--- src/rtl/fifo_pkg.sv ---
// Shared FIFO constants: read-mode selectors and a width helper
// used by both the single-clock and the dual-clock FIFOs.
package fifo_pkg;

  localparam int FIFO_STD  = 0;
  localparam int FIFO_FWFT = 1;

  // Smallest r with 2**r >= n; a count of 0..depth needs
  // fifo_clog2(depth + 1) bits.
  function automatic int fifo_clog2(input int n);
    int r;
    r = 0;
    for (int i = 0; i < 31; i++) begin
      if ((1 << i) < n) r = i + 1;
    end
    return r;
  endfunction

endpackage

--- src/rtl/sfifo_ram.sv ---
// Simple dual-port RAM: synchronous write, synchronous read, no reset.
// Ports: clk, wr_en/wr_addr/wr_data, rd_en/rd_addr, rd_data (held when idle).
module sfifo_ram
  import fifo_pkg::*;
#(
  parameter int DATA_SIZE = 8,
  parameter int ADDR_SIZE = 4
) (
  input  logic                 clk,
  input  logic                 wr_en,
  input  logic [ADDR_SIZE-1:0] wr_addr,
  input  logic [DATA_SIZE-1:0] wr_data,
  input  logic                 rd_en,
  input  logic [ADDR_SIZE-1:0] rd_addr,
  output logic [DATA_SIZE-1:0] rd_data
);

  logic [DATA_SIZE-1:0] mem [0:(1<<ADDR_SIZE)-1];

  always_ff @(posedge clk) begin
    if (wr_en) mem[wr_addr] <= wr_data;
    if (rd_en) rd_data <= mem[rd_addr];
  end

endmodule

--- src/rtl/sync_fifo_fwft.sv ---
// Single-clock FIFO with count, threshold flags, error pulses and
// optional first-word-fall-through read stage.
// Ports: i_clk, i_rst (sync, high); write i_wr_en/i_wr_data;
// read i_rd_en, o_rd_data, o_rd_valid; flags o_full, o_empty,
// o_almost_full, o_almost_empty, o_count; pulses o_overflow, o_underflow.
module sync_fifo_fwft
  import fifo_pkg::*;
#(
  parameter int DATA_SIZE     = 8,
  parameter int ADDR_SIZE     = 4,
  parameter int AFULL_THRESH  = 14,
  parameter int AEMPTY_THRESH = 2,
  parameter int FWFT          = 0
) (
  input  logic                 i_clk,
  input  logic                 i_rst,
  input  logic                 i_wr_en,
  input  logic [DATA_SIZE-1:0] i_wr_data,
  input  logic                 i_rd_en,
  output logic [DATA_SIZE-1:0] o_rd_data,
  output logic                 o_rd_valid,
  output logic                 o_full,
  output logic                 o_empty,
  output logic                 o_almost_full,
  output logic                 o_almost_empty,
  output logic [ADDR_SIZE:0]   o_count,
  output logic                 o_overflow,
  output logic                 o_underflow
);

  localparam int DEPTH = 1 << ADDR_SIZE;
  localparam int CW    = fifo_clog2(DEPTH + 1);
  localparam int PW    = ADDR_SIZE + 1;

  localparam logic [CW-1:0] DEPTH_C = CW'(DEPTH);
  localparam logic [CW-1:0] AF_C    = CW'(AFULL_THRESH);
  localparam logic [CW-1:0] AE_C    = CW'(AEMPTY_THRESH);

  logic [PW-1:0]        wr_ptr;
  logic [PW-1:0]        rd_ptr;
  logic [CW-1:0]        count;
  logic [CW-1:0]        count_nxt;
  logic                 wr_acc;
  logic                 rd_acc;
  logic                 ram_re;
  logic [DATA_SIZE-1:0] ram_q;
  logic [DATA_SIZE-1:0] hold;
  logic                 use_ram;

  assign wr_acc    = i_wr_en && !o_full;
  assign rd_acc    = i_rd_en && !o_empty;
  assign o_count   = count;
  // hold supplies the reset zero and, in FWFT, the bypassed word
  assign o_rd_data = use_ram ? ram_q : hold;

  always_comb begin
    count_nxt = count;
    unique case (1'b1)
      wr_acc && !rd_acc: count_nxt = count + CW'(1);
      rd_acc && !wr_acc: count_nxt = count - CW'(1);
      default: ;
    endcase
  end

  always_ff @(posedge i_clk) begin
    if (i_rst) begin
      wr_ptr         <= '0;
      count          <= '0;
      o_full         <= 1'b0;
      o_almost_full  <= 1'b0;
      o_almost_empty <= 1'b1;
      o_overflow     <= 1'b0;
      o_underflow    <= 1'b0;
    end else begin
      if (wr_acc) wr_ptr <= wr_ptr + PW'(1);
      count          <= count_nxt;
      o_full         <= (count_nxt == DEPTH_C);
      o_almost_full  <= (count_nxt >= AF_C);
      o_almost_empty <= (count_nxt <= AE_C);
      o_overflow     <= i_wr_en && o_full;
      o_underflow    <= i_rd_en && o_empty;
    end
  end

  sfifo_ram #(
    .DATA_SIZE(DATA_SIZE),
    .ADDR_SIZE(ADDR_SIZE)
  ) u_ram (
    .clk    (i_clk),
    .wr_en  (wr_acc && !i_rst),
    .wr_addr(wr_ptr[ADDR_SIZE-1:0]),
    .wr_data(i_wr_data),
    .rd_en  (ram_re),
    .rd_addr(rd_ptr[ADDR_SIZE-1:0]),
    .rd_data(ram_q)
  );

  if (FWFT == FIFO_FWFT) begin : g_fwft
    logic [PW-1:0] ram_cnt;
    logic          ram_has;
    logic          fetch;
    logic          bypass;

    // RAM q is the output register; o_empty tracks whether it holds
    // the head word, while count covers RAM plus that word.
    assign ram_cnt = wr_ptr - rd_ptr;
    assign ram_has = |ram_cnt;
    assign fetch   = (o_empty || rd_acc) && ram_has;
    // Popping the last word while a new one arrives: hand the write
    // straight to the output so streaming at count 1 has no bubble.
    assign bypass  = rd_acc && !ram_has && wr_acc;
    assign ram_re  = fetch && !i_rst;
    assign o_rd_valid = !o_empty;

    always_ff @(posedge i_clk) begin
      if (i_rst) begin
        rd_ptr  <= '0;
        o_empty <= 1'b1;
        use_ram <= 1'b0;
        hold    <= '0;
      end else begin
        if (fetch || bypass) rd_ptr <= rd_ptr + PW'(1);
        if (fetch) begin
          use_ram <= 1'b1;
          o_empty <= 1'b0;
        end else if (bypass) begin
          use_ram <= 1'b0;
          hold    <= i_wr_data;
          o_empty <= 1'b0;
        end else if (rd_acc) begin
          o_empty <= 1'b1;
        end
      end
    end
  end else begin : g_std
    assign ram_re = rd_acc && !i_rst;

    always_ff @(posedge i_clk) begin
      if (i_rst) begin
        rd_ptr     <= '0;
        o_empty    <= 1'b1;
        o_rd_valid <= 1'b0;
        use_ram    <= 1'b0;
        hold       <= '0;
      end else begin
        if (rd_acc) begin
          rd_ptr  <= rd_ptr + PW'(1);
          use_ram <= 1'b1;
        end
        o_rd_valid <= rd_acc;
        o_empty    <= (count_nxt == '0);
      end
    end
  end

endmodule

--- config.mk ---
export PLATFORM = ihp-sg13g2
export DESIGN_NAME = sync_fifo_fwft
export DESIGN_NICKNAME = d
export VERILOG_FILES = /design/src/rtl/fifo_pkg.sv /design/src/rtl/sfifo_ram.sv /design/src/rtl/sync_fifo_fwft.sv
export SDC_FILE = /design/constraint.sdc
export NUM_CORES = 1
export LEC_CHECK = 0
export BUFFER_PORTS_ARGS = -buffer_cell sg13g2_buf_2
export CAP_MARGIN = 20
export CELL_PAD_IN_SITES_DETAIL_PLACEMENT = 0
export CELL_PAD_IN_SITES_GLOBAL_PLACEMENT = 1
export CORE_ASPECT_RATIO = 1.4
export CORE_MARGIN = 24
export CORE_UTILIZATION = 45
export DETAILED_ROUTE_END_ITERATION = 10
export PLACE_DENSITY_LB_ADDON = 0.15
export SYNTH_ARGS = -nofsm -noshare
export SYNTH_HDL_FRONTEND = slang
export SYNTH_SLANG_ARGS = --single-unit
--- constraint.sdc ---
create_clock -name i_clk -period 1.2 [get_ports i_clk]
set_clock_uncertainty 0.2 [all_clocks]
set_input_delay 0.18 -clock i_clk [delete_from_list [all_inputs] [get_ports i_clk]]
set_output_delay 0.18 -clock i_clk [all_outputs]
set_load 0.01 [all_outputs]
==> run summary, run 1 <==
The gate family responsible for the most delay along the worst path is buffers and inverters. The inserted tap cell count came out at 0. The effective utilization at floorplan is roughly 46%. The total power density per cell area came out at ~850 nW/um^2. The instance count on the critical path came out at 8. The final weighted congestion of routability-driven global placement is 0.476. In this run the worst setup path terminates at u_ram.mem[14][4]. The overall routed net length came out at approximately 24000 um. Counting every sink on the clock net gives 157.

The die is between 150 and 200 um wide. The post-detailed-placement half-perimeter wirelength is 17700 um. The synthesized-area fraction occupied by xor and xnor cells came out at 1.28%. The maximum VDD drop is ~13 mV. The number of different library cells used by synthesis comes to 34.

The CTS H-tree depth is 5. The sort of element at the end of the critical path is a flip-flop. The depth of the most critical reg-to-reg path is 8. The number of optimization iterations in the first detailed-route pass is 4. By startpoint and endpoint, the worst setup path is classified as reg -> reg. The most critical setup path has its startpoint at o_full.

The region available for standard cell placement spans about 29000 sq um. The number of hold violations in the final report is 1. The maximum number of pins on one net before global-route repair came out at 17. The destination of the worst register-to-register timing path is u_ram.mem[14][4]. The final period demand of the worst path came out at approximately 1.3 ns. The data arrival time of the critical path came out at about 1.4 ns.

The floorplan step defined a die boundary enclosing about 49000 sq um. The run finished, with violations left. The number of DRC violations after detailed routing is 0.

The total CTS buffers is 49. The worst-case register-to-register setup slack came out at -0.12 ns. The max capacitance violation total came out at 0. The number of nets in the finished design is between 800 and 900. For this design the top-level I/O count stands at 32. The via count of the first global-routing pass is 5224. Summing the areas of all compound-gate instances in the mapped netlist gives slightly above 3% of the synthesized area. The signed area change from the synthesized netlist to the final layout is 33.5%. Synthesis produced 550 cells. The final hold slack is -0.0170 ns.

The largest fanout of any net on the critical path is 5. The tightest min-delay check is of the in -> reg type. The DRC violation total after the first TritonRoute iteration is around 300. The global-route wire length before repair came out at approximately 37000 um. The maximum clock insertion buffer count came out at 3. The buffer type at the clock tree root is buf_8.

The number of buffers and inverters on the critical path is 4. The placement row count came out at 53. In this run, post-CTS hold repair placed 11 buffers. The post-synth design cell area came out at roughly 14000 sq um. The number of vias per cell after detailed routing is ~5.6.

The number of antenna repair diodes came out at 0. In this run the mean area of a mapped cell was about 25 sq um. The final reports fail on hold timing, fanout limit, setup timing. For this run, the number of Yosys warnings is 1.

The sum of negative setup slack is -9.75 ns. The latest clock arrival within the worst-skew pair came out at about 0.37 ns. The via count of the routed design is between 4000 and 5000.

The fraction of layout instances using a drive strength above 1 came out at about a fifth. The worst setup margin came out at -0.122 ns. The critical path launch point type is a flip-flop. The post-layout utilization of the core came out at between 60 and 70%. The final count of negative-setup-slack endpoints is roughly 140. The total design power came out at between 15 and 20 mW. The minimum setup slack after placement is -0.192 ns. The largest family of logic cells by synthesized area is multiplexers. Across every metal layer, demand over resource in global routing totals 6.58%. The final cycle utilization of the critical path came out at 110%. On the critical path, the stage with the largest delay is an instance of dfrbpq_2. The startpoint identified for the worst register-to-register timing path is o_full. Setup repair after global routing could not meet its margin everywhere. The remaining number of nets flagged by the antenna check after routing is 0. Headroom to the max-slew limit came out at about nine tenths. Counting stages on the worst path, the most repeated cell is buf_8. Input and output buffers added on the ports amount to 31. Summed over all layers, the global routing overflow is 0. The final number of max-transition violations was 0. For the pin with the worst max-slew slack, the measured transition is ~0.26 ns. The sequential share of the synthesized area is between 50 and 60%. The proportion of synthesized area in mux cells came out at a little over a quarter. Dividing the detail-routed wire length by the instance count gives between 20 and 30 um. The y dimension of the die came out at 254 um. TritonCTS built the clock tree. Synthesis inferred around 160 register bits. The number of antenna violations at the first check in global routing is 0. The maximum frequency from static timing analysis is 756 MHz. The largest stage delay on the critical path came out at 0.19 ns. Data on the critical path is required at its endpoint by 1.25 ns.

The layout has around 1400 filler cells. The signal on the critical path passes through buf_8 -> nor2b_2 -> nand4_1 -> buf_4 -> nor3_2 -> buf_2 -> buf_8 -> mux2_1. The post-CTS clock slew at the launch and capture registers of the worst setup and hold paths is 0.03 ns. The number of max-fanout violations in the final report is 1. The post-synthesis simple-gate area fraction came out at 7.24%. The leakage power came out at between 800 and 900 nW.
## timing repair
item	4_1_cts	5_1_grt
hold endpoints to repair	96	1
pin swaps	28	19
setup buffers	10	20
gates resized for setup	52	33
endpoints found under the setup margin	154	157
## worst min-delay path by stage
stage | depth (start not counted) | slack (ns) | from | to
CTS | 5 | -0.002 | i_rd_en | use_ram
finish | 5 | -0.02 | i_rd_en | use_ram
floorplan | 1 | 0.07 | i_wr_en | o_overflow
detailed placement | 1 | 0.11 | u_ram.mem[11][1] | u_ram.mem[11][1]
global placement | 2 | 0.10 | u_ram.rd_data[1] | u_ram.rd_data[1]
global route | 5 | -0.04 | i_rd_en | use_ram
## per-stage QoR
| step | cells | instance area (sq um) |
|---|---|---|
| 2_1_floorplan | 706 | 14700 |
| 4_1_cts | 867 | 17700 |
| 3_3_place_gp | 795 | 15600 |
| 3_5_place_dp | 795 | 15600 |
| 6_report | 885 | 18100 |
| 5_1_grt | 885 | 18100 |
## power by group
part           internal [mW]  switching (mW)
Sequential              7.94           0.218
Clock                   3.96            1.75
Combinational          0.921           0.589
## sequential cells by signal (all words and copies together) (netlist names)
signal	flops
o_almost_empty	1
o_almost_full	1
o_count	5
o_empty	1
o_full	1
o_overflow	1
o_rd_valid	1
o_underflow	1
rd_ptr	4
u_ram.mem	128
u_ram.rd_data	8
use_ram	1
wr_ptr	4
## per-layer routing
layer | routed length, um | track usage (%)
Metal2 | 13800 | 17.2
Metal4 | 493 | 0
Metal3 | 10100 | 9.94
Metal5 | 0 | 0
## kinds of logic (layout without fill, tap and decap cells)
| kind of cell | Yosys count | count (layout) |
|---|---|---|
| and+or+nand+nor | 109 | 109 |
| AOI/OAI and AO/OA | 39 | 39 |
| buffers and inverters | 65 | 244 |
| muxes | 167 | 167 |
| DFF | 157 | 157 |
| xor gates and xnor gates | 12 | 12 |
| other | 1 | 157 |
## synth_stat cells
master      n  area, sq um
inv_2       1         7.26
a21o_1      5         63.5
nand3_1    11         99.8
nor4_2      3         65.3
nor2b_1     6         54.4
inv_1       5         27.2
nand3b_1    2         25.4
nand4_1     2         21.8
and4_1      2         29.0
or2_1       3         27.2
nand2b_1   10         90.7
mux4_1     28         1070
a221oi_1    4         58.1
nor3_1      4         36.3
xor2_1      4         58.1
dfrbpq_1  157         7690
nor4_1      2         21.8
buf_1      20          145
buf_2      17          154
nand2_1    25          181
nor2_1     23          167
xnor2_1     8          116
o21ai_1    15          136
buf_16      1         45.4
a22oi_1    12          130
nor3_2      1         16.3
and2_1     12          109
a21oi_1     3         27.2
mux2_1    139         2520
buf_4      16          232
and3_1      2         25.4
nor2b_2     1         12.7
tiehi       1         7.26
buf_8       5          118
## cells in the final DEF, fill, tap and decap left out, drive strengths merged, types with 3 or more instances in the layout
cell type      n
tiehi        157
buf          224
o21ai         15
a221oi         4
nand2b        10
xor2           4
mux2         139
nor3           5
mux4          28
nor2b          7
nor4           5
or2            3
a21oi          3
a21o           5
nand3         11
inv            9
a22oi         12
nand2         25
nor2          23
dfrbpq       157
xnor2          8
and2          12
dlygate4sd3   11
## worst min-delay path, stage by stage
cell,delay (ns)
buf_2,0.07
buf_1,0.07
nand2b_2,0.06
buf_1,0.08
a21oi_1,0.05
## cell type report
type | count | area [sq um] | share of cell area [%]
Sequential cell | 157 | 7710 | 42.5
Multi-Input combinational cell | 327 | 5270 | 29.1
Timing Repair Buffer | 186 | 2470 | 13.6
Clock buffer | 49 | 1500 | 8.29
Tie cell | 157 | 1140 | 6.28
Inverter | 6 | 36.3 | 0.200
Clock inverter | 3 | 16.3 | 0.0900
Power figures use the tool's default switching activity.
==> run 2: changes to the inputs <==
--- a/config.mk
+++ b/config.mk
@@ -5,15 +5,16 @@
 export SDC_FILE = /design/constraint.sdc
 export NUM_CORES = 1
 export LEC_CHECK = 0
-export BUFFER_PORTS_ARGS = -buffer_cell sg13g2_buf_2
 export CAP_MARGIN = 20
 export CELL_PAD_IN_SITES_DETAIL_PLACEMENT = 0
 export CELL_PAD_IN_SITES_GLOBAL_PLACEMENT = 1
 export CORE_ASPECT_RATIO = 1.4
 export CORE_MARGIN = 24
-export CORE_UTILIZATION = 45
+export CORE_UTILIZATION = 35
 export DETAILED_ROUTE_END_ITERATION = 10
+export DONT_BUFFER_PORTS = 1
 export PLACE_DENSITY_LB_ADDON = 0.15
+export REMOVE_ABC_BUFFERS = 1
 export SYNTH_ARGS = -nofsm -noshare
 export SYNTH_HDL_FRONTEND = slang
 export SYNTH_SLANG_ARGS = --single-unit
==> run 2 against run 1 <==
Against the previous run: the run still ends with hold timing, fanout limit, setup timing unresolved; register-to-register slack hardly changed; clock-buffer cell count stayed put; routed wire length is 1.8% higher; worst hold slack worse by 0.25 ns; critical endpoint is now o_count[4]; maximum frequency hardly changed; sequential share of layout area is 1.2 points higher; sequential power hardly changed; cell count is 4.6% lower.
==> run summary, run 2 (synthesis results as in run 1) <==
The largest fanout of any net on the critical path is 7 (+2). The y dimension of the die came out at 281 um (+11%). The Metal3 routed wirelength came out at 10700 um (+6.4%).

The total CTS buffers came out at 49 (unchanged). The number of optimization iterations in the first detailed-route pass came out at 4 (unchanged). The global-route usage over all layers is 5.48% (-1.1 points).

The remaining number of nets flagged by the antenna check after routing is 0 (unchanged). The effective utilization at floorplan was 35.5% (-11 points). The critical path launch point type is a primary input.

The largest stage delay on the critical path is 0.38 ns (+0.19 ns). TritonCTS built the clock tree. u_ram.mem holds more flip-flops than any other register. The DRC violation total after the first TritonRoute iteration came out at 172 (-42%). The standard cell with the maximum stage delay on the critical path is dlygate4sd3_1.

The via count of the routed design is 4691 (-5.0%). The post-CTS clock slew at the launch and capture registers of the worst setup and hold paths came out at 0.03 ns (about the same). From synthesis to final layout, the design area changed by 29.7%. The combinational power share is 8.9% (-0.9 points).

The final hold slack is -0.263 ns (-0.246 ns). The maximum frequency from static timing analysis came out at 756 MHz (about the same). The maximum clock insertion buffer count is 3 (unchanged). Setup repair after global routing could not meet its margin everywhere.

The data arrival time of the critical path is 1.37 ns (about the same). The net switching component of the power is 2.49 mW (-2.7%). The x dimension of the die came out at 215 um (+10%). The proportion of power drawn by flip-flops and latches is 53.7% (+0.6 points). The number of antenna violations at the first check in global routing is 0 (unchanged). The worst hold path belongs to the class in -> reg. The minimum setup slack after placement came out at -0.195 ns (-0.00298 ns). The most common cell after layout, fill and taps aside is tiehi.

The via count of the first global-routing pass is 5114 (-2.1%). The leakage power came out at 1420 nW (+67%). The count of input and output buffers is 0 (-100%). The global-route wire length before repair is 36900 um (-0.87%).

The run finished, with violations left. The number of antenna repair diodes is 0 (unchanged). The number of vias per cell after detailed routing was 5.56 (-0.41%). The worst max-slew margin expressed relative to the limit is 91.1% (+1.4 points). On the critical path the largest part of the delay comes from buffers and inverters.

The inserted tap cell count came out at 0 (unchanged). The number of buffer and inverter instances along the worst setup path is 3 (-1). The overall routed net length came out at 24900 um (+1.8%).

Traced cell by cell, the critical path runs through dlygate4sd3_1 -> nor2b_1 -> buf_8 -> nand3_1 -> o21ai_1 -> xnor2_1 -> buf_2 -> nor2_1. The latest clock arrival within the worst-skew pair came out at 0.38 ns (about the same). The final count of negative-setup-slack endpoints was 144 (unchanged). The routed length on Metal4 is 158 um (-68%). The number of top-level design ports came out at 32 (unchanged). The area of the die came to 60300 sq um (+22%). The area of the core region came out at 38300 sq um (+31%). The CTS H-tree depth came out at 5 (unchanged). The number of DRC violations after detailed routing came out at 0 (unchanged).

Clock tree synthesis selected as its root buffer the cell buf_8. The Metal2 layer wirelength in the final routing was 14000 um (+0.92%). The number of nets in the finished design came to 855 (-4.6%).

The worst setup path is captured at a flip-flop. The worst setup margin came to -0.123 ns (-0.00117 ns). The number of flip-flops under the largest register name was 128 (unchanged). The number of hold buffers added after CTS is 11 (unchanged). The critical path in this run is classified as in -> reg. The total power density per cell area is 863 nW/um^2 (+1.8%). The final cycle utilization of the critical path came out at 110% (about the same). The clock sink total is 157 (unchanged). The internal cell power is 12.7 mW (-0.80%). The global-route congestion overflow total was 0 (unchanged). The placement row count is 61 (+15%). The maximum VDD drop came out at 6.11 mV (-52%). The post-detailed-placement half-perimeter wirelength came to 17700 um (-0.36%).

The fraction of layout instances using a drive strength above 1 is 18.0% (-3.0 points). The detailed-route wire length per cell is 29.4 um (+6.7%). The worst path required time is 1.25 ns (about the same).

The final-layout fill cell count came out at 2201 (+55%). The library cells used most frequently in the layout, excluding fill and tap cells, are tiehi (157), dfrbpq_1 (151), mux2_1 (139). The final number of max-transition violations is 0 (unchanged).

The number of hold violations in the final report came to 17 (+16). The max capacitance violation total came out at 0 (unchanged). The number of max-fanout violations in the final report came out at 1 (unchanged). The placed cell area is 15100 sq um (-2.7%).

The final weighted congestion of routability-driven global placement came out at 0.480 (+0.97%). The pin slew with the least headroom to its limit is 0.224 ns (-0.0363 ns). The maximum number of pins on one net before global-route repair was 19 (+2). The power share of the clock group is 37.4% (+0.3 points). The final period demand of the worst path is 1.32 ns (+0.00117 ns).

The final reports fail on hold timing, fanout limit, setup timing. The net switching fraction of the power came out at 16.4% (-0.26 points). The design area is 17600 sq um (-2.9%).
[run 2: cell types whose count changed in the layout (fill, tap and decap cells not counted), sizes merged]
cell  previous run  this run
buf            224       183
[run 2: path summary, 6_finish.rpt]
check,from,endpoint,slack [ns],cells past startpoint
min reg2reg,u_ram.rd_data[1],u_ram.rd_data[1],0.11,2
max reg2reg,o_full,u_ram.mem[14][7],-0.12,6
max,i_rd_en,o_count[4],-0.12,8
min,i_wr_data[6],u_ram.mem[7][6],-0.26,1
[run 2: final cells by class]
type / instances / area (sq um) / area share [%]
clock buffer: 49 / 1500 / 8.54
clock inverter: 3 / 16.3 / 0.0927
inverter: 6 / 36.3 / 0.206
tie: 157 / 1140 / 6.47
timing repair buffer: 145 / 1970 / 11.2
sequential: 157 / 7700 / 43.7
multi-input combinational: 327 / 5250 / 29.8
[run 2: power groups by stage]
stage               combinational [mW]  sequential [mW]  clock (mW)
floorplan                        0.815             8.18           0
global placement                  1.13             8.21           0
detailed placement                1.14             8.23           0
CTS                               1.27             8.18        5.79
global route                      1.48             8.22        6.04
finish                            1.35             8.17        5.68
[run 2: repair_timing]
item                                   in CTS  in global routing
resized for setup                          38                 38
endpoints found under the hold margin     149                 17
pin swaps                                  19                 18
setup endpoints to repair                 145                155
setup buffers                              12                  9
[run 2: per-stage QoR]
step	total power, mW	TNS [ns]	util [%]	instances
final	15.2	-9.95	46.0	844
after global routing	15.7	-20.18	46.0	844
after CTS	15.2	-7.68	44.8	818
after detailed placement	9.37	-13.78	39.5	743
after global placement	9.35	-11.08	39.5	743
after floorplan	9.00	-29.55	-	647
[run 2: worst reg2reg max path, stage by stage (launching register included)]
cell,delay [ns]
dfrbpq_2,0.19
nor2b_2,0.07
nand4_1,0.20
buf_4,0.15
nor3_2,0.09
buf_8,0.12
mux2_1,0.17
[run 2: metal layers]
metal | vias up | share of wire, % | global-route usage (%)
Metal5 | - | 0 | 0
Metal4 | 0 | 0.64 | 0
Metal3 | 40 | 43 | 8.91
Metal2 | 2100 | 56 | 13.4
Metal1 | 2551 | - | -
==> run 3: changes to the inputs <==
--- a/config.mk
+++ b/config.mk
@@ -6,8 +6,6 @@
 export NUM_CORES = 1
 export LEC_CHECK = 0
 export CAP_MARGIN = 20
-export CELL_PAD_IN_SITES_DETAIL_PLACEMENT = 0
-export CELL_PAD_IN_SITES_GLOBAL_PLACEMENT = 1
 export CORE_ASPECT_RATIO = 1.4
 export CORE_MARGIN = 24
 export CORE_UTILIZATION = 35
==> run 3 against run 2 <==
Against the previous run: the flow still finishes with violations (hold timing, fanout limit, setup timing); sequential power about the same; clock power about the same; routed wire length up 1.1%; total power up 0.68%; sequential cell count unchanged; critical path depth unchanged; critical endpoint is now u_ram.mem[9][0]; largest cell class unchanged.
==> run summary, run 3 (synthesis results as in run 1) <==
The global-route usage over all layers came out at 5.59% (+0.11 points). The number of antenna violations at the first check in global routing came out at 0 (unchanged). The final cycle utilization of the critical path is 112% (+1.7 points).

The worst path required time is 1.26 ns (about the same). The number of DRC violations after detailed routing is 0 (unchanged). The checks that failed: hold timing, fanout limit, setup timing. The number of nets in the finished design came to 879 (+2.8%). The worst hold path stage count came out at 1 (unchanged). The maximum number of pins on one net before global-route repair is 22 (+3).

The y dimension of the die came to 281 um (unchanged). The fraction of layout instances using a drive strength above 1 came out at 20.3% (+2.3 points). The global-route wire length before repair is 37600 um (+1.8%). The via count of the first global-routing pass is 5226 (+2.2%). The path class of the lowest-slack min-delay path is in -> reg.

The number of standard cells in the layout, taps in and fillers out was 868 (+2.8%). STA classifies the critical path startpoint as a flip-flop. The inserted tap cell count came out at 0 (unchanged).

The final weighted congestion of routability-driven global placement is 0.467 (-2.8%). The final hold slack is -0.351 ns (-0.0879 ns). The DRC violation total after the first TritonRoute iteration was 155 (-9.9%). The number of antenna repair diodes is 0 (unchanged). The register with the most flip-flops in the final layout is u_ram.mem. The number of flip-flops under the largest register name is 128 (unchanged). The number of top-level design ports is 32 (unchanged). The detailed-route wire length per cell came out at 28.9 um (-1.7%). The signed area change from the synthesized netlist to the final layout is 34.6%. The total placed cells including tap cells is 746 (+0.40%). The placement row count is 61 (unchanged). Setup repair after global routing could not meet its margin everywhere. In this run the clock root is driven by a buf_8. The critical path in this run is classified as reg -> reg. The number of optimization iterations in the first detailed-route pass came to 4 (unchanged). The final count of negative-setup-slack endpoints is 123 (-15%).

The total power density per cell area came to 837 nW/um^2 (-3.0%). The maximum frequency from static timing analysis came out at 744 MHz (-1.5%). The worst setup margin is -0.144 ns (-0.0203 ns). The final period demand of the worst path came out at 1.34 ns (+0.0203 ns). The x dimension of the die came to 215 um (unchanged). The depth of the most critical reg-to-reg path came out at 8 (+2). The latest clock arrival within the worst-skew pair came out at 0.38 ns (about the same).

The data arrival time of the critical path is 1.41 ns (+0.04 ns). The max capacitance violation total came out at 0 (unchanged). The overall routed net length came out at 25100 um (+1.1%). The final number of max-transition violations came out at 0 (unchanged). The sum of negative setup slack came out at -7.81 ns (+2.14 ns). The remaining number of nets flagged by the antenna check after routing came out at 0 (unchanged). The largest fanout of any net on the critical path came to 8 (+1). The effective utilization at floorplan is 35.5% (unchanged). The worst max-slew margin expressed relative to the limit is 84.9% (-6.2 points). The number of max-fanout violations in the final report is 2 (+1). The post-CTS clock slew at the launch and capture registers of the worst setup and hold paths came to 0.03 ns (about the same). The pin slew with the least headroom to its limit was 0.380 ns (+0.155 ns). The sort of element at the end of the critical path is a flip-flop. The via count of the routed design came out at 4728 (+0.79%). The post-detailed-placement half-perimeter wirelength is 17700 um (+0.31%). The maximum VDD drop is 7.92 mV (+30%). The flow ran to the end, but the final reports show violations.

The most common cell after layout, fill and taps aside is tiehi. The TritonCTS clock tree is built. The area of the core region came to 38300 sq um (unchanged). In the layout the commonest cells are tiehi (157), dfrbpq_1 (148), mux2_1 (139). The count of input and output buffers is 0 (unchanged).

The number of hold violations in the final report came out at 22 (+5). The CTS H-tree depth came to 5 (unchanged). The leakage power is 1390 nW (-1.5%). The global-route congestion overflow total came out at 0 (unchanged). The area of the die came to 60300 sq um (unchanged). The post-layout utilization of the core came out at 47.8% (+1.7 points). The number of vias per cell after detailed routing was 5.45 (-2.0%).

The total CTS buffers is 49 (unchanged). The clock sink total came out at 157 (unchanged). The maximum clock insertion buffer count came out at 3 (unchanged).
==> run 3: cell types whose count changed in the layout (fill, tap and decap cells not counted), sizes merged <==
cell,previous run,this run
buf,183,206
dlygate4sd2,0,1
==> run 3: worst paths after layout <==
kind,from,end,slack [ns]
setup / recovery,o_full,u_ram.mem[9][0],-0.14
setup reg to reg,o_full,u_ram.mem[9][0],-0.14
hold reg to reg,u_ram.rd_data[1],u_ram.rd_data[1],0.11
hold / removal,i_rst,o_count[0],-0.35
==> run 3: where the power goes <==
group / internal [mW] / switching [mW]
Combinational: 0.907 / 0.547
Clock: 3.96 / 1.73
Sequential: 7.94 / 0.231
==> run 3: metrics by stage <==
step | cell area, sq um | power [mW] | worst slack (ns) | hold WS, ns
floorplan | 14000 | 9.00 | -0.775 | 0.0327
global placement | 15300 | 9.38 | -0.121 | 0.0484
detailed placement | 15300 | 9.41 | -0.140 | 0.0472
CTS | 17400 | 15.3 | -0.108 | -0.354
global route | 18300 | 15.9 | -0.278 | -0.439
finish | 18300 | 15.3 | -0.144 | -0.351
==> run 3: area by class of cell <==
type,count,area [sq um]
Clock buffer,49,1500
Clock inverter,3,16.3
Fill cell,2154,20000
Inverter,6,41.7
Multi-Input combinational cell,327,5260
Sequential cell,157,7710
Tie cell,157,1140
Timing Repair Buffer,169,2610
==> run 3: routing by layer <==
metal	wire, um	global-route usage (%)
Metal5	0	0
Metal4	152	0
Metal3	10500	8.52
Metal2	14400	14.4
==> run 3: worst max-delay path, cell delays in order (launching register included) <==
cell and delay (ns):
dfrbpq_2 0.19, nand2b_2 0.11, buf_2 0.08, nor4_2 0.14, buf_2 0.15, nand2_2 0.06
buf_8 0.10, buf_8 0.08, mux2_1 0.12
==> run 3: timing repair <==
action	4_1_cts	5_1_grt
hold endpoints to repair	149	47
setup endpoints to repair	153	135
gates resized for setup	53	59
pin swaps	21	21
hold buffers	11	1
setup buffers	16	33
